This run uses the IHP SG13G2 PDK with a modified .lib file. The gates' delay, capacitance and power values were changed, so the results differ from those of the original IHP SG13G2. The other PDK files (.lef, .gds, wire RC) are unchanged.

$ cat config.mk
export PLATFORM = ihp-sg13g2
export DESIGN_NAME = usb_uart_rx_buffer_flat
export DESIGN_NICKNAME = d
export VERILOG_FILES = /design/src/rtl/usb_uart_rx_buffer_if.sv /design/src/rtl/usb_uart_rx_buffer.sv /design/src/flat_wrapper.sv
export SDC_FILE = /design/constraint.sdc
export NUM_CORES = 1
export LEC_CHECK = 0
export BUFFER_PORTS_ARGS = -buffer_cell sg13g2_buf_2
export CORE_ASPECT_RATIO = 1.2
export CORE_MARGIN = 30
export CORE_UTILIZATION = 60
export DETAILED_ROUTE_END_ITERATION = 8
export LIB_FILES = /design/modified/sg13g2_stdcell_typ_1p20V_25C.lib
export PLACE_DENSITY_LB_ADDON = 0.15
export SLEW_MARGIN = 20
export SYNTH_ARGS = -nofsm -noshare
export SYNTH_HDL_FRONTEND = slang
export SYNTH_SLANG_ARGS = --single-unit
$ cat constraint.sdc
create_clock -name clk -period 2.1 [get_ports clk]
set_input_delay 0.42 -clock clk [delete_from_list [all_inputs] [get_ports clk]]
set_output_delay 0.42 -clock clk [all_outputs]
set_load 0.02 [all_outputs]
$ cat src/rtl/usb_uart_rx_buffer_if.sv
// CPU-side read path of the USB serial receive buffer: pop/clear strobes
// from the address-decode stage, head byte and status back to it.
interface usb_uart_rx_buffer_if #(
    parameter int DEPTH_LOG2 = 4
);
    logic                  rd_en;
    logic                  clr_err;
    logic [7:0]            rd_data;
    logic                  data_ready;
    logic                  fifo_full;
    logic [DEPTH_LOG2:0]   count;
    logic                  overrun;
    logic                  frame_err;

    modport master (
        output rd_en, clr_err,
        input  rd_data, data_ready, fifo_full, count, overrun, frame_err
    );

    modport slave (
        input  rd_en, clr_err,
        output rd_data, data_ready, fifo_full, count, overrun, frame_err
    );
endinterface

$ cat src/rtl/usb_uart_rx_buffer.sv
// 8N1 UART receiver on the USB serial line feeding a circular receive FIFO
// that the CPU drains one byte per data-register read.
module usb_uart_rx_buffer #(
    parameter int CLKS_PER_BIT = 96,
    parameter int DEPTH_LOG2   = 4
) (
    input  logic                  clk,
    input  logic                  rst,
    input  logic                  rxd,
    usb_uart_rx_buffer_if.slave   bus
);
    localparam int unsigned DEPTH = 1 << DEPTH_LOG2;
    localparam int          CW    = $clog2(CLKS_PER_BIT);
    localparam logic [CW-1:0] HALF_M1   = CW'(CLKS_PER_BIT / 2 - 1);
    localparam logic [CW-1:0] FULL_M1   = CW'(CLKS_PER_BIT - 1);
    localparam logic [CW-1:0] IDLE_QUAL = CW'(3);
    localparam logic [DEPTH_LOG2:0] FULL_CNT = {1'b1, {DEPTH_LOG2{1'b0}}};

    typedef enum logic [2:0] {WAIT_IDLE, IDLE, START, DATA, STOP} state_t;

    state_t                state, state_n;
    logic [CW-1:0]         cnt, cnt_n;
    logic [2:0]            bit_idx, bit_n;
    logic [7:0]            shreg, shreg_n;
    logic                  push_req, frame_evt;
    logic                  rx_meta, rxs;

    logic [7:0]            mem [DEPTH];
    logic [DEPTH_LOG2-1:0] wr_ptr, rd_ptr;
    logic [DEPTH_LOG2:0]   fifo_count;
    logic                  overrun_q, frame_err_q;
    logic                  pop, push_ok, drop;

    always_ff @(posedge clk) begin
        if (rst) begin
            rx_meta <= 1'b1;
            rxs     <= 1'b1;
        end else begin
            rx_meta <= rxd;
            rxs     <= rx_meta;
        end
    end

    always_ff @(posedge clk) begin
        if (rst) begin
            state   <= WAIT_IDLE;
            cnt     <= '0;
            bit_idx <= '0;
            shreg   <= '0;
        end else begin
            state   <= state_n;
            cnt     <= cnt_n;
            bit_idx <= bit_n;
            shreg   <= shreg_n;
        end
    end

    always_comb begin
        state_n   = state;
        cnt_n     = cnt;
        bit_n     = bit_idx;
        shreg_n   = shreg;
        push_req  = 1'b0;
        frame_evt = 1'b0;
        case (state)
            // Line must read high for several cycles: this flushes the
            // synchroniser's reset value so a line still low is not taken as idle.
            WAIT_IDLE: begin
                if (!rxs) begin
                    cnt_n = '0;
                end else if (cnt == IDLE_QUAL) begin
                    cnt_n   = '0;
                    state_n = IDLE;
                end else begin
                    cnt_n = cnt + CW'(1);
                end
            end
            IDLE: begin
                if (!rxs) begin
                    cnt_n   = HALF_M1;
                    state_n = START;
                end
            end
            START: begin
                if (cnt != '0) begin
                    cnt_n = cnt - CW'(1);
                end else if (!rxs) begin
                    cnt_n   = FULL_M1;
                    bit_n   = '0;
                    state_n = DATA;
                end else begin
                    state_n = IDLE;
                end
            end
            DATA: begin
                if (cnt != '0) begin
                    cnt_n = cnt - CW'(1);
                end else begin
                    shreg_n = {rxs, shreg[7:1]};
                    cnt_n   = FULL_M1;
                    if (bit_idx == 3'd7) state_n = STOP;
                    else                 bit_n   = bit_idx + 3'd1;
                end
            end
            STOP: begin
                if (cnt != '0) begin
                    cnt_n = cnt - CW'(1);
                end else if (rxs) begin
                    push_req = 1'b1;
                    state_n  = IDLE;
                end else begin
                    frame_evt = 1'b1;
                    state_n   = WAIT_IDLE;
                end
            end
            default: state_n = WAIT_IDLE;
        endcase
    end

    // A pop in the same cycle frees the slot, so a full FIFO still accepts the push.
    assign pop     = bus.rd_en && (fifo_count != '0);
    assign push_ok = push_req && ((fifo_count != FULL_CNT) || pop);
    assign drop    = push_req && !push_ok;

    always_ff @(posedge clk) begin
        if (rst) begin
            mem         <= '{default: '0};
            wr_ptr      <= '0;
            rd_ptr      <= '0;
            fifo_count  <= '0;
            overrun_q   <= 1'b0;
            frame_err_q <= 1'b0;
        end else begin
            if (push_ok) begin
                mem[wr_ptr] <= shreg;
                wr_ptr      <= wr_ptr + DEPTH_LOG2'(1);
            end
            if (pop) rd_ptr <= rd_ptr + DEPTH_LOG2'(1);
            case ({push_ok, pop})
                2'b10:   fifo_count <= fifo_count + (DEPTH_LOG2+1)'(1);
                2'b01:   fifo_count <= fifo_count - (DEPTH_LOG2+1)'(1);
                default: fifo_count <= fifo_count;
            endcase
            overrun_q   <= (overrun_q && !bus.clr_err) || drop;
            frame_err_q <= (frame_err_q && !bus.clr_err) || frame_evt;
        end
    end

    assign bus.rd_data    = mem[rd_ptr];
    assign bus.count      = fifo_count;
    assign bus.data_ready = (fifo_count != '0);
    assign bus.fifo_full  = (fifo_count == FULL_CNT);
    assign bus.overrun    = overrun_q;
    assign bus.frame_err  = frame_err_q;
endmodule

$ cat src/flat_wrapper.sv
// flat-port wrapper written by rule: the top's interface ports become plain ports
module usb_uart_rx_buffer_flat 
#(
    parameter int CLKS_PER_BIT = 96,
    parameter int DEPTH_LOG2   = 4
)
  (clk, rst, rxd, bus_rd_en, bus_clr_err, bus_rd_data, bus_data_ready, bus_fifo_full, bus_count, bus_overrun, bus_frame_err);
  usb_uart_rx_buffer_if #(.DEPTH_LOG2(DEPTH_LOG2)) bus_i ();
  input  logic clk;
  input  logic rst;
  input  logic rxd;
  input wire logic [$bits(bus_i.rd_en)-1:0] bus_rd_en;
  input wire logic [$bits(bus_i.clr_err)-1:0] bus_clr_err;
  output wire logic [$bits(bus_i.rd_data)-1:0] bus_rd_data;
  output wire logic [$bits(bus_i.data_ready)-1:0] bus_data_ready;
  output wire logic [$bits(bus_i.fifo_full)-1:0] bus_fifo_full;
  output wire logic [$bits(bus_i.count)-1:0] bus_count;
  output wire logic [$bits(bus_i.overrun)-1:0] bus_overrun;
  output wire logic [$bits(bus_i.frame_err)-1:0] bus_frame_err;
  assign bus_i.rd_en = bus_rd_en;
  assign bus_i.clr_err = bus_clr_err;
  assign bus_rd_data = bus_i.rd_data;
  assign bus_data_ready = bus_i.data_ready;
  assign bus_fifo_full = bus_i.fifo_full;
  assign bus_count = bus_i.count;
  assign bus_overrun = bus_i.overrun;
  assign bus_frame_err = bus_i.frame_err;
  usb_uart_rx_buffer #(.CLKS_PER_BIT(CLKS_PER_BIT), .DEPTH_LOG2(DEPTH_LOG2)) u_core (.clk(clk), .rst(rst), .rxd(rxd), .bus(bus_i));
endmodule
$ cat ihp-sg13g2_excerpts/config.mk
# Some lines of ihp-sg13g2/config.mk
# A value set with ?= is a default, which the design's own settings replace.
export DONT_USE_CELLS += \
sg13g2_lgcp_1 \
sg13g2_sighold \
sg13g2_slgcp_1 \
sg13g2_dfrbp_2
export IO_PLACER_V ?= Metal2
export IO_PLACER_H ?= Metal3
export CORE_MARGIN ?= 17.5
export PLACE_DENSITY ?= 0.65
export MIN_ROUTING_LAYER    ?= Metal2
export MAX_ROUTING_LAYER    ?= Metal5
$ cat ihp-sg13g2_excerpts/tech.lef
# Some lines of ihp-sg13g2/lef/sg13g2_tech.lef
LAYER Metal1
  TYPE ROUTING ;
  DIRECTION HORIZONTAL ;
  PITCH 0.42 ;
  WIDTH 0.16 ;
END Metal1
LAYER Metal2
  TYPE ROUTING ;
  DIRECTION VERTICAL ;
  PITCH 0.48 ;
  WIDTH 0.20 ;
END Metal2
LAYER Metal3
  TYPE ROUTING ;
  DIRECTION HORIZONTAL ;
  PITCH 0.42 ;
  WIDTH 0.20 ;
END Metal3
LAYER Metal4
  TYPE ROUTING ;
  DIRECTION VERTICAL ;
  PITCH 0.48 ;
  WIDTH 0.20 ;
END Metal4
LAYER Metal5
  TYPE ROUTING ;
  DIRECTION HORIZONTAL ;
  PITCH 0.42 ;
  WIDTH 0.20 ;
END Metal5
# Some lines of ihp-sg13g2/lef/sg13g2_stdcell.lef
SITE CoreSite
  CLASS CORE ;
  SIZE 0.48 BY 3.78 ;
END CoreSite
$ cat ihp-sg13g2_excerpts/setRC.tcl
# Some lines of ihp-sg13g2/setRC.tcl
# kohm/um and pF/um, for estimates until the routed wires are extracted.
set_layer_rc -layer Metal2 -resistance 2.53519E-03 -capacitance 1.69121E-04
set_layer_rc -layer Metal3 -resistance 1.54329E-03 -capacitance 1.82832E-04
set_layer_rc -layer Metal4 -resistance 6.31424E-04 -capacitance 1.66454E-04
set_layer_rc -layer Metal5 -resistance 6.84051E-04 -capacitance 8.57431E-05
set_wire_rc -signal -resistance 2.07259E-03 -capacitance 1.73072E-04
set_wire_rc -clock -resistance 2.48603E-03 -capacitance 1.44812E-04
$ cat ihp-sg13g2_excerpts/modified/cells.lib
/* modified .lib (not the original values) */
/* Excerpt of the modified library that the flow read. It holds, for a selection of cell families,
   the type with the most instances after synthesis of the first run. It also covers part of the
   worst setup path after synthesis of the first run. Delay tables are given for some arcs of that
   path, cut to the rows and columns near its slews and loads. The other tables are samples, cut to
   their first index points. Everything else is left out. */
/* /design/modified/sg13g2_stdcell_typ_1p20V_25C.lib (modified) */
library (sg13g2_stdcell_typ_1p20V_25C) {
  delay_model : table_lookup;
  capacitive_load_unit (1,pf);
  leakage_power_unit : "1pW";
  time_unit : "1ns";
  voltage_unit : "1V";
  nom_voltage : 1.2;
  power_lut_template (POWER_7x7ds1) {
    variable_1 : input_transition_time;
    variable_2 : total_output_net_capacitance;
  }
  lu_table_template (TIMING_DELAY_7x7ds1) {
    variable_1 : input_net_transition;
    variable_2 : total_output_net_capacitance;
  }
  power_lut_template (passive_POWER_7x1ds1) {
    variable_1 : input_transition_time;
  }
  cell (sg13g2_a21oi_1) {
    area : 9.072;
    cell_leakage_power : 176.295;
    pin (Y) {
      direction : "output";
      function : "!((A1*A2)+B1)";
      max_capacitance : 0.3;
    }
    pin (A1) {
      direction : "input";
      capacitance : 0.00346601;
    }
    pin (A2) {
      direction : "input";
      capacitance : 0.00350691;
    }
    pin (B1) {
      direction : "input";
      capacitance : 0.00331003;
    }
  }
  cell (sg13g2_a21oi_2) {
    area : 14.5152;
    pin (Y) {
      direction : "output";
      function : "!((A1*A2)+B1)";
      max_capacitance : 0.6;
      timing () {
        related_pin : "A1";
        timing_sense : negative_unate;
        timing_type : combinational;
        cell_rise (TIMING_DELAY_7x7ds1) {
          index_1 ("0.0186, 0.0966, 0.174");
          index_2 ("0.001, 0.0468");
          values ( \
            "0.0708641, 0.296343", \
            "0.111715, 0.350082", \
            "0.133198, 0.395115" \
          );
        }
      }
    }
    pin (A1) {
      direction : "input";
      capacitance : 0.006685;
    }
    pin (A2) {
      direction : "input";
      capacitance : 0.00699232;
    }
    pin (B1) {
      direction : "input";
      capacitance : 0.00648613;
    }
  }
  cell (sg13g2_and2_1) {
    area : 9.072;
    cell_leakage_power : 218.8;
    pin (X) {
      direction : "output";
      function : "(A*B)";
      max_capacitance : 0.3;
      timing () {
        related_pin : "A";
        timing_sense : positive_unate;
        timing_type : combinational;
        cell_rise (TIMING_DELAY_7x7ds1) {
          index_1 ("0.0186, 0.0966");
          index_2 ("0.001, 0.0234, 0.039");
          values ( \
            "0.0735902, 0.149941, 0.198451", \
            "0.109321, 0.186752, 0.235178" \
          );
        }
      }
    }
    pin (A) {
      direction : "input";
      capacitance : 0.00269511;
    }
    pin (B) {
      direction : "input";
      capacitance : 0.00268829;
    }
  }
  cell (sg13g2_buf_1) {
    area : 7.2576;
    cell_leakage_power : 164.372;
    pin (X) {
      direction : "output";
      function : "A";
      max_capacitance : 0.3;
    }
    pin (A) {
      direction : "input";
      capacitance : 0.00217285;
    }
  }
  cell (sg13g2_buf_16) {
    area : 45.36;
    pin (X) {
      direction : "output";
      function : "A";
      max_capacitance : 4.8;
      timing () {
        related_pin : "A";
        timing_sense : positive_unate;
        timing_type : combinational;
        cell_fall (TIMING_DELAY_7x7ds1) {
          index_1 ("0.0186, 0.0966, 0.174");
          index_2 ("0.001, 0.3744");
          values ( \
            "0.0940531, 0.193044", \
            "0.149234, 0.250153", \
            "0.185872, 0.289833" \
          );
        }
      }
    }
    pin (A) {
      direction : "input";
      capacitance : 0.0163679;
    }
  }
  cell (sg13g2_dfrbpq_1) {
    area : 48.9888;
    cell_leakage_power : 444.149;
    pin (Q) {
      direction : "output";
      function : "IQ";
      max_capacitance : 0.3;
      timing () {
        related_pin : "CLK";
        timing_sense : non_unate;
        timing_type : rising_edge;
        cell_rise (TIMING_DELAY_7x7ds1) {
          index_1 ("0.0186, 0.0966");
          index_2 ("0.001, 0.0234, 0.039");
          values ( \
            "0.239157, 0.338981, 0.405254", \
            "0.296641, 0.397344, 0.463795" \
          );
        }
      }
    }
    pin (CLK) {
      direction : "input";
      capacitance : 0.00296356;
      internal_power () {
        rise_power (passive_POWER_7x1ds1) {
          index_1 ("0.0186, 0.0966, 0.174");
          values ( \
            "0.00817463, 0.00788877, 0.00790831" \
          );
        }
      }
    }
    pin (D) {
      direction : "input";
      capacitance : 0.00151899;
    }
    pin (RESET_B) {
      direction : "input";
      capacitance : 0.00544273;
    }
    ff (IQ,IQN) {
      clear : "RESET_B'";
      clocked_on : "CLK";
      next_state : "D";
    }
  }
  cell (sg13g2_inv_1) {
    area : 5.4432;
    cell_leakage_power : 51.0326;
    pin (Y) {
      direction : "output";
      function : "!(A)";
      max_capacitance : 0.3;
      timing () {
        related_pin : "A";
        timing_sense : negative_unate;
        timing_type : combinational;
        cell_rise (TIMING_DELAY_7x7ds1) {
          index_1 ("0.0186, 0.0966, 0.174");
          index_2 ("0.001, 0.0234, 0.039");
          values ( \
            "0.0337261, 0.139231, 0.210145", \
            "0.0653268, 0.208902, 0.282641", \
            "0.0811133, 0.264089, 0.346429" \
          );
        }
      }
    }
    pin (A) {
      direction : "input";
      capacitance : 0.0025807;
    }
  }
  cell (sg13g2_mux4_1) {
    area : 38.1024;
    cell_leakage_power : 376.63;
    pin (X) {
      direction : "output";
      function : "(A0*(!S0*!S1))+(A1*(S0*!S1))+(A2*(!S0*S1))+(A3*(S0*S1))";
      max_capacitance : 0.3;
      timing () {
        related_pin : "A0";
        timing_sense : positive_unate;
        timing_type : combinational;
        cell_rise (TIMING_DELAY_7x7ds1) {
          index_1 ("0.0186, 0.0966");
          index_2 ("0.001, 0.0234, 0.039");
          values ( \
            "0.151242, 0.238893, 0.288356", \
            "0.187491, 0.275289, 0.324772" \
          );
        }
      }
      internal_power () {
        related_pin : "S1";
        rise_power (POWER_7x7ds1) {
          index_1 ("0.0186, 0.0966, 0.174");
          index_2 ("0.001, 0.0234, 0.039");
          values ( \
            "0.00416442, 0.00433198, 0.00435757", \
            "0.00432873, 0.00453167, 0.004545", \
            "0.00448102, 0.00463452, 0.00467484" \
          );
        }
      }
    }
    pin (A0) {
      direction : "input";
      capacitance : 0.00333888;
    }
    pin (A1) {
      direction : "input";
      capacitance : 0.00331169;
    }
    pin (A2) {
      direction : "input";
      capacitance : 0.00333726;
    }
    pin (A3) {
      direction : "input";
      capacitance : 0.00341137;
    }
    pin (S0) {
      direction : "input";
      capacitance : 0.00989854;
    }
    pin (S1) {
      direction : "input";
      capacitance : 0.00602166;
    }
  }
  cell (sg13g2_nand2_1) {
    area : 7.2576;
    cell_leakage_power : 95.0574;
    pin (Y) {
      direction : "output";
      function : "!(A*B)";
      max_capacitance : 0.3;
      timing () {
        related_pin : "B";
        timing_sense : negative_unate;
        timing_type : combinational;
        cell_fall (TIMING_DELAY_7x7ds1) {
          index_1 ("0.0966, 0.174");
          index_2 ("0.001, 0.0234");
          values ( \
            "0.0596944, 0.16506", \
            "0.0739712, 0.196359" \
          );
        }
      }
      internal_power () {
        related_pin : "B";
        rise_power (POWER_7x7ds1) {
          index_1 ("0.0186, 0.0966, 0.174");
          index_2 ("0.001, 0.0234");
          values ( \
            "0.00184142, 0.0019807", \
            "0.00169741, 0.0018522", \
            "0.00180724, 0.00179398" \
          );
        }
      }
    }
    pin (A) {
      direction : "input";
      capacitance : 0.00305909;
    }
    pin (B) {
      direction : "input";
      capacitance : 0.00315681;
    }
  }
  cell (sg13g2_nor2_1) {
    area : 7.2576;
    cell_leakage_power : 106.142;
    pin (Y) {
      direction : "output";
      function : "!(A+B)";
      max_capacitance : 0.3;
    }
    pin (A) {
      direction : "input";
      capacitance : 0.00273661;
    }
    pin (B) {
      direction : "input";
      capacitance : 0.00262715;
    }
  }
  cell (sg13g2_nor3_2) {
    area : 16.3296;
    pin (Y) {
      direction : "output";
      function : "!(A+B+C)";
      max_capacitance : 0.6;
      timing () {
        related_pin : "C";
        timing_sense : negative_unate;
        timing_type : combinational;
        cell_fall (TIMING_DELAY_7x7ds1) {
          index_1 ("0.0186, 0.0966");
          index_2 ("0.001, 0.0468");
          values ( \
            "0.0223541, 0.0765396", \
            "0.0442583, 0.12389" \
          );
        }
      }
    }
    pin (A) {
      direction : "input";
      capacitance : 0.00518372;
    }
    pin (B) {
      direction : "input";
      capacitance : 0.00517662;
    }
    pin (C) {
      direction : "input";
      capacitance : 0.00501466;
    }
  }
  cell (sg13g2_o21ai_1) {
    area : 9.072;
    cell_leakage_power : 151.968;
    pin (Y) {
      direction : "output";
      function : "!((A1+A2)*B1)";
      max_capacitance : 0.3;
      timing () {
        related_pin : "A1";
        timing_sense : negative_unate;
        timing_type : combinational;
        cell_rise (TIMING_DELAY_7x7ds1) {
          index_1 ("0.0186, 0.0966");
          index_2 ("0.001, 0.0234");
          values ( \
            "0.0741941, 0.248226", \
            "0.105837, 0.284196" \
          );
        }
      }
    }
    pin (A1) {
      direction : "input";
      capacitance : 0.00273096;
    }
    pin (A2) {
      direction : "input";
      capacitance : 0.00270589;
    }
    pin (B1) {
      direction : "input";
      capacitance : 0.0025998;
    }
  }
  cell (sg13g2_or2_1) {
    area : 9.072;
    cell_leakage_power : 199.917;
    pin (X) {
      direction : "output";
      function : "(A+B)";
      max_capacitance : 0.3;
    }
    pin (A) {
      direction : "input";
      capacitance : 0.00266625;
    }
    pin (B) {
      direction : "input";
      capacitance : 0.00248089;
    }
  }
  cell (sg13g2_or4_1) {
    area : 14.5152;
    pin (X) {
      direction : "output";
      function : "(A+B+C+D)";
      max_capacitance : 0.3;
      timing () {
        related_pin : "B";
        timing_sense : positive_unate;
        timing_type : combinational;
        cell_fall (TIMING_DELAY_7x7ds1) {
          index_1 ("0.0186, 0.0966");
          index_2 ("0.001, 0.0234");
          values ( \
            "0.281054, 0.4158", \
            "0.322169, 0.457159" \
          );
        }
      }
      timing () {
        related_pin : "C";
        timing_sense : positive_unate;
        timing_type : combinational;
        cell_rise (TIMING_DELAY_7x7ds1) {
          index_1 ("0.0186, 0.0966");
          index_2 ("0.001, 0.0234");
          values ( \
            "0.0979805, 0.201886", \
            "0.159292, 0.264273" \
          );
        }
      }
    }
    pin (A) {
      direction : "input";
      capacitance : 0.00279488;
    }
    pin (B) {
      direction : "input";
      capacitance : 0.00269692;
    }
    pin (C) {
      direction : "input";
      capacitance : 0.00266154;
    }
    pin (D) {
      direction : "input";
      capacitance : 0.00257287;
    }
  }
  cell (sg13g2_tiehi) {
    area : 7.2576;
    cell_leakage_power : 69.6793;
    pin (L_HI) {
      direction : "output";
      function : "1";
    }
  }
  cell (sg13g2_xnor2_1) {
    area : 14.5152;
    cell_leakage_power : 268.778;
    pin (Y) {
      direction : "output";
      function : "!(A^B)";
      max_capacitance : 0.3;
      timing () {
        related_pin : "A";
        timing_sense : non_unate;
        timing_type : combinational;
        cell_rise (TIMING_DELAY_7x7ds1) {
          index_1 ("0.0186, 0.0966, 0.174");
          index_2 ("0.001, 0.0234");
          values ( \
            "0.0723468, 0.247932", \
            "0.108977, 0.290715", \
            "0.131733, 0.327668" \
          );
        }
      }
    }
    pin (A) {
      direction : "input";
      capacitance : 0.00668993;
    }
    pin (B) {
      direction : "input";
      capacitance : 0.00605509;
    }
  }
}
# results with the modified .lib
# Use of the excerpt's cells after synthesis of the first run
synth_cell_usage:
  columns: ["cell", "count", "total_area_um2"]
  rows:
  - ["nand2_1", 219, 1589.4]
  - ["dfrbpq_1", 166, 8132.1]
  - ["a21oi_1", 120, 1088.6]
  - ["o21ai_1", 61, 553.4]
  - ["buf_1", 51, 370.1]
  - ["mux4_1", 40, 1524.1]
  - ["nor2_1", 38, 275.8]
  - ["a21oi_2", 25, 362.9]
  - ["and2_1", 17, 154.2]
  - ["inv_1", 10, 54.4]
  - ["xnor2_1", 6, 87.1]
  - ["or2_1", 4, 36.3]
  - ["or4_1", 3, 43.5]
  - ["nor3_2", 2, 32.7]
  - ["buf_16", 1, 45.4]
  - ["tiehi", 1, 7.3]
  - ["types not in the excerpt (21)", 196, 2260.5]
  - ["total", 960, 16617.8]

# Slew, load and delay along the worst setup path after synthesis of the first run
# Ideal clock, no wire load.
synth_launch:
  path_type: "reg2reg"
  launch_clk_at_ns: 0.0000
synth_path_arcs:
  columns: ["cell", "arc", "edges", "in_slew_ns", "fanout", "load_cap_pF", "arc_delay_ns", "out_arrival_ns"]
  rows:
  - ["dfrbpq_1", "CLK->Q", "rise->rise", 0.0000, 2, 0.0237, 0.3264, 0.3264]
  - ["buf_4", "A->X", "rise->rise", 0.1596, 7, 0.0207, 0.2285, 0.5549]
  - ["or4_1", "C->X", "rise->rise", 0.0655, 1, 0.0037, 0.1475, 0.7023]
  - ["buf_4", "A->X", "rise->rise", 0.0530, 4, 0.0168, 0.1524, 0.8548]
  - ["nor3_2", "C->Y", "rise->fall", 0.0529, 4, 0.0107, 0.0458, 0.9006]
  - ["or4_1", "B->X", "fall->fall", 0.0598, 1, 0.0081, 0.3454, 1.2460]
  - ["buf_8", "A->X", "fall->fall", 0.0906, 4, 0.0299, 0.1604, 1.4064]
  - ["buf_16", "A->X", "fall->fall", 0.0433, 10, 0.0366, 0.1210, 1.5274]
  - ["nor2_2", "A->Y", "fall->rise", 0.0352, 8, 0.0262, 0.1235, 1.6509]
  - ["nand2_1", "B->Y", "rise->fall", 0.1426, 1, 0.0068, 0.0978, 1.7487]
  - ["a21oi_2", "A1->Y", "fall->rise", 0.0663, 1, 0.0015, 0.0984, 1.8472]
synth_path_end:
  t_arrival_ns: 1.8472
  required_time_ns: 1.8756
  setup_slack_ns: 0.0284

# results with the modified .lib
==> qor.yml, run 1 <==
worstMarginPinSlew_ns: 0.4810
grt_max_degree: 17
drive_above_1_share_pct: 26.40
cp_max_fo: 4
antenna_found_initial: 0
crit_arrival_ns: 1.99
vias_per_cell: 6.210
cts_made_buffers: 49
antennaDiodeCount: 0
grt_setup_unrepaired: "yes"
hpwl_um: 24120
hold_buffers: 0
placed_area_um2: 18360
die_h_um: 242.3
crit_family: "multiplexers"
htreeDepth: 5
die_area_um2: 51350
syn-instance-count: 960
gp_congestion: 0.4621
track_usage_pct: 8.771
final_max_slew_viol_count: 0
power_density_nw_per_um2: 318.6
cts_tree: "built"
drt-pass1-iter-count: 5
clock_tree.root_cell: "buf_8"
wl_metal4_um: 2150
ys_warn_count: 1
finish.instance_area_um2: 21430
reg2reg_setup_slack_ns: -0.06
path_class: "reg2out"
tap-cell-count: 0
grt_pass1_vias: 7676
num_vias: 7856
die_x_um: 211.9
drt-initial-drc-count: 612
gr-total-overflow: 0
fin_crit_sh_pct: 114.6
violations: "max-fanout violations, negative setup slack"
seq_area_frac_synth_pct: 48.94
setup_ws_ns: -0.3059
hold_slack_ns: 0.1051
post_drt_wl_per_cell_um: 28.08
clock_skew_ns: 0.01632
nFillCells: 1062
ys_ff_latch: 166
ys_types: 37
min_period_ns: 2.406
grt_first_pass_wirelength_um: 52640
core_area_um2: 27520
instances_no_fill: 1265
drtAntennaViolNets: 0
drv_fanout: 1
cp-end-kind: "output pin"
status: "complete, but fails checks"
clk_latency_ns: 0.60
metal2Wirelength_um: 19790
initial_utilization_pct: 60.38
clockBufferDepth: 3
hold_viol_final: 0
finalSetupViolCount: 13
leakage_nw: 665.3
hold_class: "in2reg"
required_ns: 1.68
clkTransAtPathRegs_ns: 0.04
path_cells: "buf_8 > buf_2 > mux4_1 > mux4_1 > buf_8"
io_buffers: 21
slowest_delay_ns: 0.33
io_pins: 22
area_delta_synth_final_pct: 28.97
wl_metal3_um: 13560
row_count: 48
vdd_drop_max_mv: 6.749
wirelength_um: 35530
numPlacedInstances: 1172
syn_area_um2: 16620
ys.flop_type: "dfrbpq_1"
cp_slowest_cell: "dfrbpq_2"
drc_errors: 0
fin_nets: 1266
relSlewSlack_pct: 80.82
max_freq_mhz: 415.6
max_cap_viol_count: 0
startpoint_type: "flop"
synth.avg_cell_area_um2: 17.31
cp.buffers_inverters: 3
clock-sinks: 166
[layer usage]
layer	up-vias	GRT usage [%]	part of all wire, %
Metal1	3924	-	-
Metal2	3633	23.95	56
Metal3	297	12.42	38
Metal4	2	0.02574	6.1
Metal5	-	0	0.059
[cell usage after synthesis (9+ instances only)]
cell	number	share of area (%)
nor3_1	10	0.55
buf_2	40	2.2
buf_4	11	0.96
nand4_1	11	0.72
mux4_1	40	9.2
nand2_1	219	9.6
and2_1	17	0.93
mux2_1	14	1.5
a21oi_2	25	2.2
o21ai_1	61	3.3
nand3_1	35	1.9
nor2_1	38	1.7
a21oi_1	120	6.6
buf_1	51	2.2
inv_1	10	0.33
nor4_1	12	0.79
dfrbpq_1	166	49
nand2b_1	9	0.49
[placed cells by master, fill, tap and decap left out, types with 17 or more instances in the layout]
cell        n
a21oi_2    74
nand2_2    85
a21oi_1    71
buf_8      84
mux4_1     40
buf_1     104
o21ai_1    61
nor2_1     36
and2_1     17
tiehi     166
buf_2      37
nand3_1    35
dfrbpq_1  161
buf_16     19
nand2_1   137
[sequential cells by signal, summed over array words and instances, names as in the netlist]
| register | flops |
|---|---|
| u_core.rxs | 1 |
| u_core.bus.frame_err | 1 |
| u_core.cnt | 7 |
| u_core.bit_idx | 3 |
| u_core.shreg | 8 |
| u_core.mem | 128 |
| u_core.rd_ptr | 4 |
| u_core.bus.overrun | 1 |
| u_core.bus.count | 5 |
| u_core.wr_ptr | 4 |
| u_core.rx_meta | 1 |
| u_core.state | 3 |
[worst register-to-register path, delay by kind of cell, from the launching register on]
family / cells / stage delay (ns)
AOI/OAI and AO/OA: 1 / 0.16
buffers and inverters: 4 / 0.78
DFF: 1 / 0.30
and+or+nand+nor: 4 / 0.70
[report_power, final]
group | switching [mW] | internal [mW] | total [mW]
clock | 1.07 | 1.71 | 2.79
combinational | 0.450 | 0.378 | 0.828
sequential | 0.0190 | 3.19 | 3.21
[metrics by stage]
step	setup WS (ns)	util, %	power, mW	setup TNS (ns)
floorplan	0.02841	-	3.826	0
detailed placement	-0.1419	66.70	3.983	-2.613
global placement	-0.08992	66.70	3.976	-1.198
global route	-0.4185	77.87	7.060	-8.465
CTS	-0.3481	73.66	6.783	-2.513
finish	-0.3059	77.87	6.828	-2.310
[path summary, 6_finish.rpt]
kind                     from  cells past startpoint             end
max reg2reg     u_core.cnt[3]                      9  u_core.mem[25]
min reg2reg    u_core.mem[72]                      2  u_core.mem[72]
min                       rxd                      2  u_core.rx_meta
max          u_core.rd_ptr[0]                      5  bus_rd_data[6]
[what timing repair did]
item	CTS	global route
setup buffers	14	24
gates resized for setup	18	179
pin swaps	11	88
setup endpoints to repair	47	122
[kinds of logic (layout without fill, tap and decap cells)]
| family | count (synthesis) | after routing | share of synthesized area (%) |
|---|---|---|---|
| XOR/XNOR | 12 | 12 | 1.048 |
| flip-flops | 166 | 166 | 48.94 |
| multiplexers | 54 | 54 | 10.70 |
| other | 1 | 166 | 0.04367 |
| AND/OR/NAND/NOR | 388 | 388 | 19.30 |
| AO/OA/AOI/OAI | 219 | 219 | 13.00 |
| buffers and inverters | 120 | 260 | 6.966 |
[area by class of cell]
type | count | area, um^2 | area share (%)
multi-input cells | 673 | 8011 | 37.38
flip-flops and latches | 166 | 8141 | 37.99
clock buffers | 55 | 1591 | 7.425
tie cells | 166 | 1205 | 5.621
repair buffers | 195 | 2429 | 11.34
inverters | 10 | 54.43 | 0.2540
Power figures use the tool's default switching activity.
==> run 2, diff against run 1 <==
--- a/config.mk
+++ b/config.mk
@@ -7,12 +7,10 @@
 export LEC_CHECK = 0
 export BUFFER_PORTS_ARGS = -buffer_cell sg13g2_buf_2
 export CORE_ASPECT_RATIO = 1.2
-export CORE_MARGIN = 30
 export CORE_UTILIZATION = 60
 export DETAILED_ROUTE_END_ITERATION = 8
 export LIB_FILES = /design/modified/sg13g2_stdcell_typ_1p20V_25C.lib
 export PLACE_DENSITY_LB_ADDON = 0.15
-export SLEW_MARGIN = 20
 export SYNTH_ARGS = -nofsm -noshare
 export SYNTH_HDL_FRONTEND = slang
 export SYNTH_SLANG_ARGS = --single-unit
# results with the modified .lib
==> run 2 against run 1 <==
  * The run still ends with max-fanout violations, negative setup slack unresolved
  * Utilization is 1.1 points lower
  * Final cell count is 0.32% lower
  * Non-clock buffer count is 4 lower
  * Clock skew is 0.0094 ns lower
  * Final area is 3.8% lower
  * Via count is 1.2% lower
  * Register-to-register slack hardly changed
  * Flip-flop and latch count stayed put
  * Sequential share of layout area is 1.5 points higher
  * Global-route usage is 2.3 points higher
  * Wire length is 5.7% lower
  * Worst setup slack better by 0.012 ns
  * Critical endpoint is now bus_rd_data[4]
  * Highest routed layer is now Metal4
==> qor.yml, run 2 (synthesis gave the netlist of run 1 again) <==
antenna_found_initial: 0  # unchanged
drtAntennaViolNets: 0  # unchanged
final_max_slew_viol_count: 0  # unchanged
gp_congestion: 0.4370  # -5.4%
final_common_cell: "nand2_1"
top_register: "u_core.mem"
finish.instance_area_um2: 20620  # -3.8%
die_x_um: 186.9  # -12%
drt-initial-drc-count: 452  # -26%
vias_per_cell: 6.156  # -0.87%
num_vias: 7763  # -1.2%
cts_tree: "built"
finalSetupViolCount: 22  # +9
hold_viol_final: 0  # unchanged
row_count: 47  # -2.1%
tap-cell-count: 0  # unchanged
min_period_ns: 2.394  # -0.01231 ns
cts_made_buffers: 49  # unchanged
leakage_nw: 649.1  # -2.4%
post_drt_wl_per_cell_um: 26.58  # -5.4%
startpoint_type: "flop"
max_cap_viol_count: 0  # unchanged
largest_reg_flops: 128  # unchanged
clock_skew_ns: 0.006918  # -0.009404 ns
hold_slack_ns: 0.08625  # -0.01890 ns
grt_setup_unrepaired: "yes"
tns_ns: -2.464  # -0.1541 ns
io_buffers: 21  # unchanged
cp-end-kind: "output pin"
hold_buffers: 0  # unchanged
drc_errors: 0  # unchanged
track_usage_pct: 11.04  # +2.3 points
instances_no_fill: 1261  # -0.32%
clockBufferDepth: 3  # unchanged
gr-total-overflow: 0  # unchanged
hpwl_um: 24070  # -0.19%
drt-pass1-iter-count: 6  # +1
final_core_util_pct: 76.77  # -1.1 points
grt_first_pass_wirelength_um: 52100  # -1.0%
worstMarginPinSlew_ns: 0.5098  # +0.02882 ns
wirelength_um: 33520  # -5.7%
cp_max_fo: 8  # +4
initial_utilization_pct: 61.86  # +1.5 points
violations: "max-fanout violations, negative setup slack"
placed_area_um2: 18220  # -0.73%
grt_max_degree: 17  # unchanged
drive_above_1_share_pct: 16.81  # -9.6 points
core_area_um2: 26860  # -2.4%
max_freq_mhz: 417.8  # +0.51%
io_pins: 22  # unchanged
required_ns: 1.68  # about the same
hold_class: "in2reg"
numPlacedInstances: 1169  # -0.26%
clock_tree.root_cell: "buf_8"
vdd_drop_max_mv: 3.753  # -44%
drv_fanout: 1  # unchanged
relSlewSlack_pct: 79.67  # -1.1 points
clk_latency_ns: 0.59  # about the same
crit_arrival_ns: 1.97  # -0.02 ns
clkTransAtPathRegs_ns: 0.04  # about the same
layout.cells.most_common_list: "211 x nand2_1, 166 x tiehi, 161 x dfrbpq_1, 111 x a21oi_1, 106 x buf_1"
antennaDiodeCount: 0  # unchanged
status: "complete, but fails checks"
power_mw: 6.810  # -0.27%
grt_pass1_vias: 7697  # +0.27%
htreeDepth: 5  # unchanged
die_h_um: 217.3  # -10%
fin_crit_sh_pct: 114.0  # -0.59 points
die_area_um2: 40620  # -21%
dp_slack_ns: -0.1029  # +0.03898 ns
top_regs: "u_core.mem (128), u_core.shreg (8), u_core.cnt (7)"
power_density_nw_per_um2: 330.2  # +3.6%
clock-sinks: 166  # unchanged
path_class: "reg2out"
area_delta_synth_final_pct: 24.10
setup_ws_ns: -0.2936  # +0.01231 ns
fin_nets: 1262  # -0.32%
==> run 2: cell type report <==
| cell class | count | area, um^2 |
|---|---|---|
| flip-flops and latches | 166 | 8141 |
| multi-input cells | 673 | 7510 |
| fillers | 1083 | 6240 |
| repair buffers | 191 | 2117 |
| clock buffers | 55 | 1591 |
| tie cells | 166 | 1205 |
| inverters | 10 | 58.06 |
==> run 2: where the power goes <==
group / internal (mW) / switching (mW)
combinational: 0.369 / 0.429
clock: 1.71 / 1.08
sequential: 3.20 / 0.0255
total: 5.28 / 1.53
==> run 2: path summary, 6_finish.rpt <==
path | start | slack [ns] | cells past startpoint | end
worst min-delay path | rst | 0.09 | 2 | u_core.bus.overrun
worst max-delay path | u_core.rd_ptr[0] | -0.29 | 5 | bus_rd_data[4]
worst min register to register | u_core.rx_meta | 0.46 | 1 | u_core.rxs
worst max register to register | u_core.cnt[0] | -0.07 | 8 | u_core.mem[101]
==> run 2: critical path: stages (launching register included) <==
cell and delay [ns]:
dfrbpq_2 0.32, buf_16 0.16, buf_2 0.20, mux4_1 0.25, mux4_1 0.27, buf_2 0.18
==> run 2: repair_timing <==
item	in CTS	in global routing
gates resized for setup	20	46
setup buffers	14	24
setup endpoints to repair	76	127
pin swaps	3	25
==> run 2: per-layer routing <==
| metal | wire (um) | share of wire (%) | GRT usage, % | up-vias |
|---|---|---|---|---|
| Metal1 | - | - | - | 3914 |
| Metal2 | 18690 | 56 | 29.10 | 3581 |
| Metal3 | 13260 | 40 | 15.96 | 268 |
| Metal4 | 1568 | 4.7 | 0.2441 | 0 |
| Metal5 | 0 | 0 | 0 | - |
==> run 3, diff against run 2 <==
--- a/config.mk
+++ b/config.mk
@@ -5,8 +5,11 @@
 export SDC_FILE = /design/constraint.sdc
 export NUM_CORES = 1
 export LEC_CHECK = 0
+export ABC_CLOCK_PERIOD_IN_PS = 2100
 export BUFFER_PORTS_ARGS = -buffer_cell sg13g2_buf_2
+export CAP_MARGIN = 20
 export CORE_ASPECT_RATIO = 1.2
+export CORE_MARGIN = 24
 export CORE_UTILIZATION = 60
 export DETAILED_ROUTE_END_ITERATION = 8
 export LIB_FILES = /design/modified/sg13g2_stdcell_typ_1p20V_25C.lib
# results with the modified .lib
==> run 3 against run 2 <==
  * The run still ends with max-fanout violations, negative setup slack unresolved
  * Clock skew increased by 0.0057 ns
  * Clock power about the same
  * Final area increased by 1.3%
  * Power increased by 0.20%
  * Wire length increased by 5.1%
  * Maximum frequency increased by 1.1%
  * Global-route usage decreased by 0.82 points
  * Die area increased by 13%
  * Register-to-register slack improved by 0.09 ns
  * Largest power group unchanged
==> qor.yml, run 3 (synthesis gave the netlist of run 1 again) <==
status: "complete, but fails checks"
violations: "max-fanout violations, negative setup slack"
cp-end-kind: "output pin"
crit_start: "u_core.rd_ptr[0]"
grt_first_pass_wirelength_um: 53520  # +2.7%
clockBufferDepth: 3  # unchanged
cpMostUsedCell: "mux4_1"
die_area_um2: 46040  # +13%
top_usage_layer: "Metal2"
setup_ws_ns: -0.2670  # +0.02662 ns
hold_class: "in2reg"
drt-initial-drc-count: 552  # +22%
cp-endpoint: "bus_rd_data[1]"
tap-cell-count: 0  # unchanged
path_cells: "buf_8 > buf_1 > mux4_1 > mux4_1 > buf_2"
area_delta_synth_final_pct: 25.74
drv_fanout: 1  # unchanged
initial_utilization_pct: 61.67  # -0.20 points
top_regs: "u_core.mem (128), u_core.shreg (8), u_core.cnt (7)"
relSlewSlack_pct: 81.88  # +2.2 points
antenna_found_initial: 0  # unchanged
required_ns: 1.68  # about the same
path_class: "reg2out"
worstMarginPinSlew_ns: 0.4544  # -0.05547 ns
drtAntennaViolNets: 0  # unchanged
htreeDepth: 5  # unchanged
clock_skew_ns: 0.01257  # +0.005652 ns
core_area_um2: 26950  # +0.32%
post_drt_wl_per_cell_um: 27.77  # +4.5%
final_max_slew_viol_count: 0  # unchanged
reg2reg_setup_slack_ns: 0.02  # +0.09 ns
grtUsagemetal3_pct: 14.45  # -1.5 points
die_x_um: 199.9  # +7.0%
drive_above_1_share_pct: 17.18  # +0.37 points
hold_slack_ns: 0.09376  # +0.007516 ns
wl_metal4_um: 2162  # +38%
row_count: 47  # unchanged
slowest_delay_ns: 0.31  # about the same
track_usage_pct: 10.22  # -0.82 points
clock-sinks: 166  # unchanged
power_mw: 6.823  # +0.20%
antennaDiodeCount: 0  # unchanged
metal2Wirelength_um: 19120  # +2.3%
cts_made_buffers: 49  # unchanged
drt-pass1-iter-count: 4  # -2
clock_tree.root_cell: "buf_8"
final_common_cell: "nand2_1"
layout.cells.most_common_list: "212 x nand2_1, 166 x tiehi, 161 x dfrbpq_1, 112 x a21oi_1, 102 x buf_1"
grt_max_degree: 17  # unchanged
fin_crit_sh_pct: 112.7  # -1.3 points
die_h_um: 230.3  # +6.0%
clk_latency_ns: 0.59  # about the same
cts_tree: "built"
gr-usage-metal4_pct: 0.2720  # +0.028 points
hpwl_um: 25040  # +4.0%
finalSetupViolCount: 8  # -64%
num_vias: 7943  # +2.3%
vdd_drop_max_mv: 5.041  # +34%
fin_nets: 1270  # +0.63%
max_freq_mhz: 422.5  # +1.1%
cp_max_fo: 5  # -3
startpoint_type: "flop"
nFillCells: 1082  # -0.092%
r2r-start: "u_core.cnt[0]"
grt_pass1_vias: 7678  # -0.25%
leakage_nw: 647.6  # -0.23%
largest_reg_flops: 128  # unchanged
clkTransAtPathRegs_ns: 0.04  # about the same
ff2ff_path_depth: 8  # unchanged
gr-total-overflow: 0  # unchanged
top_register: "u_core.mem"
power_density_nw_per_um2: 326.5  # -1.1%
crit_arrival_ns: 1.95  # -0.02 ns
min_period_ns: 2.367  # -0.02662 ns
max_cap_viol_count: 0  # unchanged
hold_viol_final: 0  # unchanged
wirelength_um: 35240  # +5.1%
grt_setup_unrepaired: "yes"
vias_per_cell: 6.259  # +1.7%
drc_errors: 0  # unchanged
tns_ns: -1.975  # +0.4892 ns
io_buffers: 21  # unchanged
io_pins: 22  # unchanged
gp_congestion: 0.4306  # -1.5%
grt_use_metal2_pct: 27.69  # -1.4 points
wl_metal3_um: 13930  # +5.1%
rr_endpoint: "u_core.mem[106]"
cp_slowest_cell: "dfrbpq_2"
==> run 3: changes by cell type in the layout (fill, tap and decap cells not counted), sizes merged <==
cell / previous run / this run
buf: 246 / 254
==> run 3: area by class of cell <==
class	count	area, um^2	share of cell area, %
clock buffer	55	1591	7.615
tie	166	1205	5.765
sequential	166	8141	38.96
inverter	10	54.43	0.2605
multi-input combinational	673	7470	35.75
timing repair buffer	199	2435	11.65
==> run 3: worst min-delay path by stage <==
stage          slack, ns        endpoint  depth (start not counted)            from
6_report            0.09  u_core.rx_meta                          2             rxd
5_1_grt             0.09  u_core.rx_meta                          2             rxd
4_1_cts             0.08  u_core.rx_meta                          2             rxd
3_5_place_dp        0.45  u_core.mem[94]                          2  u_core.mem[94]
3_3_place_gp        0.44  u_core.mem[29]                          2  u_core.mem[29]
2_1_floorplan       0.42      u_core.rxs                          1  u_core.rx_meta
==> run 3: repair_timing <==
| action | in CTS | in global routing |
|---|---|---|
| endpoints found under the hold margin | 0 | 0 |
| pin swaps | 5 | 17 |
| setup endpoints to repair | 49 | 116 |
| gates resized for setup | 21 | 56 |
| cloned | 0 | 0 |
| hold buffers | 0 | 0 |
| setup buffers | 9 | 23 |
==> run 3: report_power, final <==
group	switching [mW]	internal [mW]	total (mW)
clock	1.06	1.71	2.77
combinational	0.447	0.393	0.840
sequential	0.0187	3.19	3.21
total	1.52	5.30	6.82
==> run 3: metrics by stage <==
| step | util, % | instance area [um^2] | setup WS (ns) | cells |
|---|---|---|---|---|
| 2_1_floorplan | - | 17820 | 0.02841 | 1125 |
| 3_3_place_gp | 68.60 | 18490 | -0.03480 | 1182 |
| 3_5_place_dp | 68.60 | 18490 | -0.1279 | 1182 |
| 4_1_cts | 75.64 | 20380 | -0.2895 | 1246 |
| 5_1_grt | 77.55 | 20900 | -0.3570 | 1269 |
| 6_report | 77.55 | 20900 | -0.2670 | 1269 |
==> run 3: worst max-delay path, delay by kind of cell (launching register included) <==
| kind | cells | cell delay, ns |
|---|---|---|
| muxes | 2 | 0.54 |
| buffers and inverters | 3 | 0.50 |
| DFF | 1 | 0.31 |
==> run 3: routing by layer <==
| layer | vias to the layer above | part of all wire [%] |
|---|---|---|
| Metal5 | - | 0.062 |
| Metal4 | 4 | 6.1 |
| Metal3 | 340 | 40 |
| Metal2 | 3674 | 54 |
| Metal1 | 3925 | - |
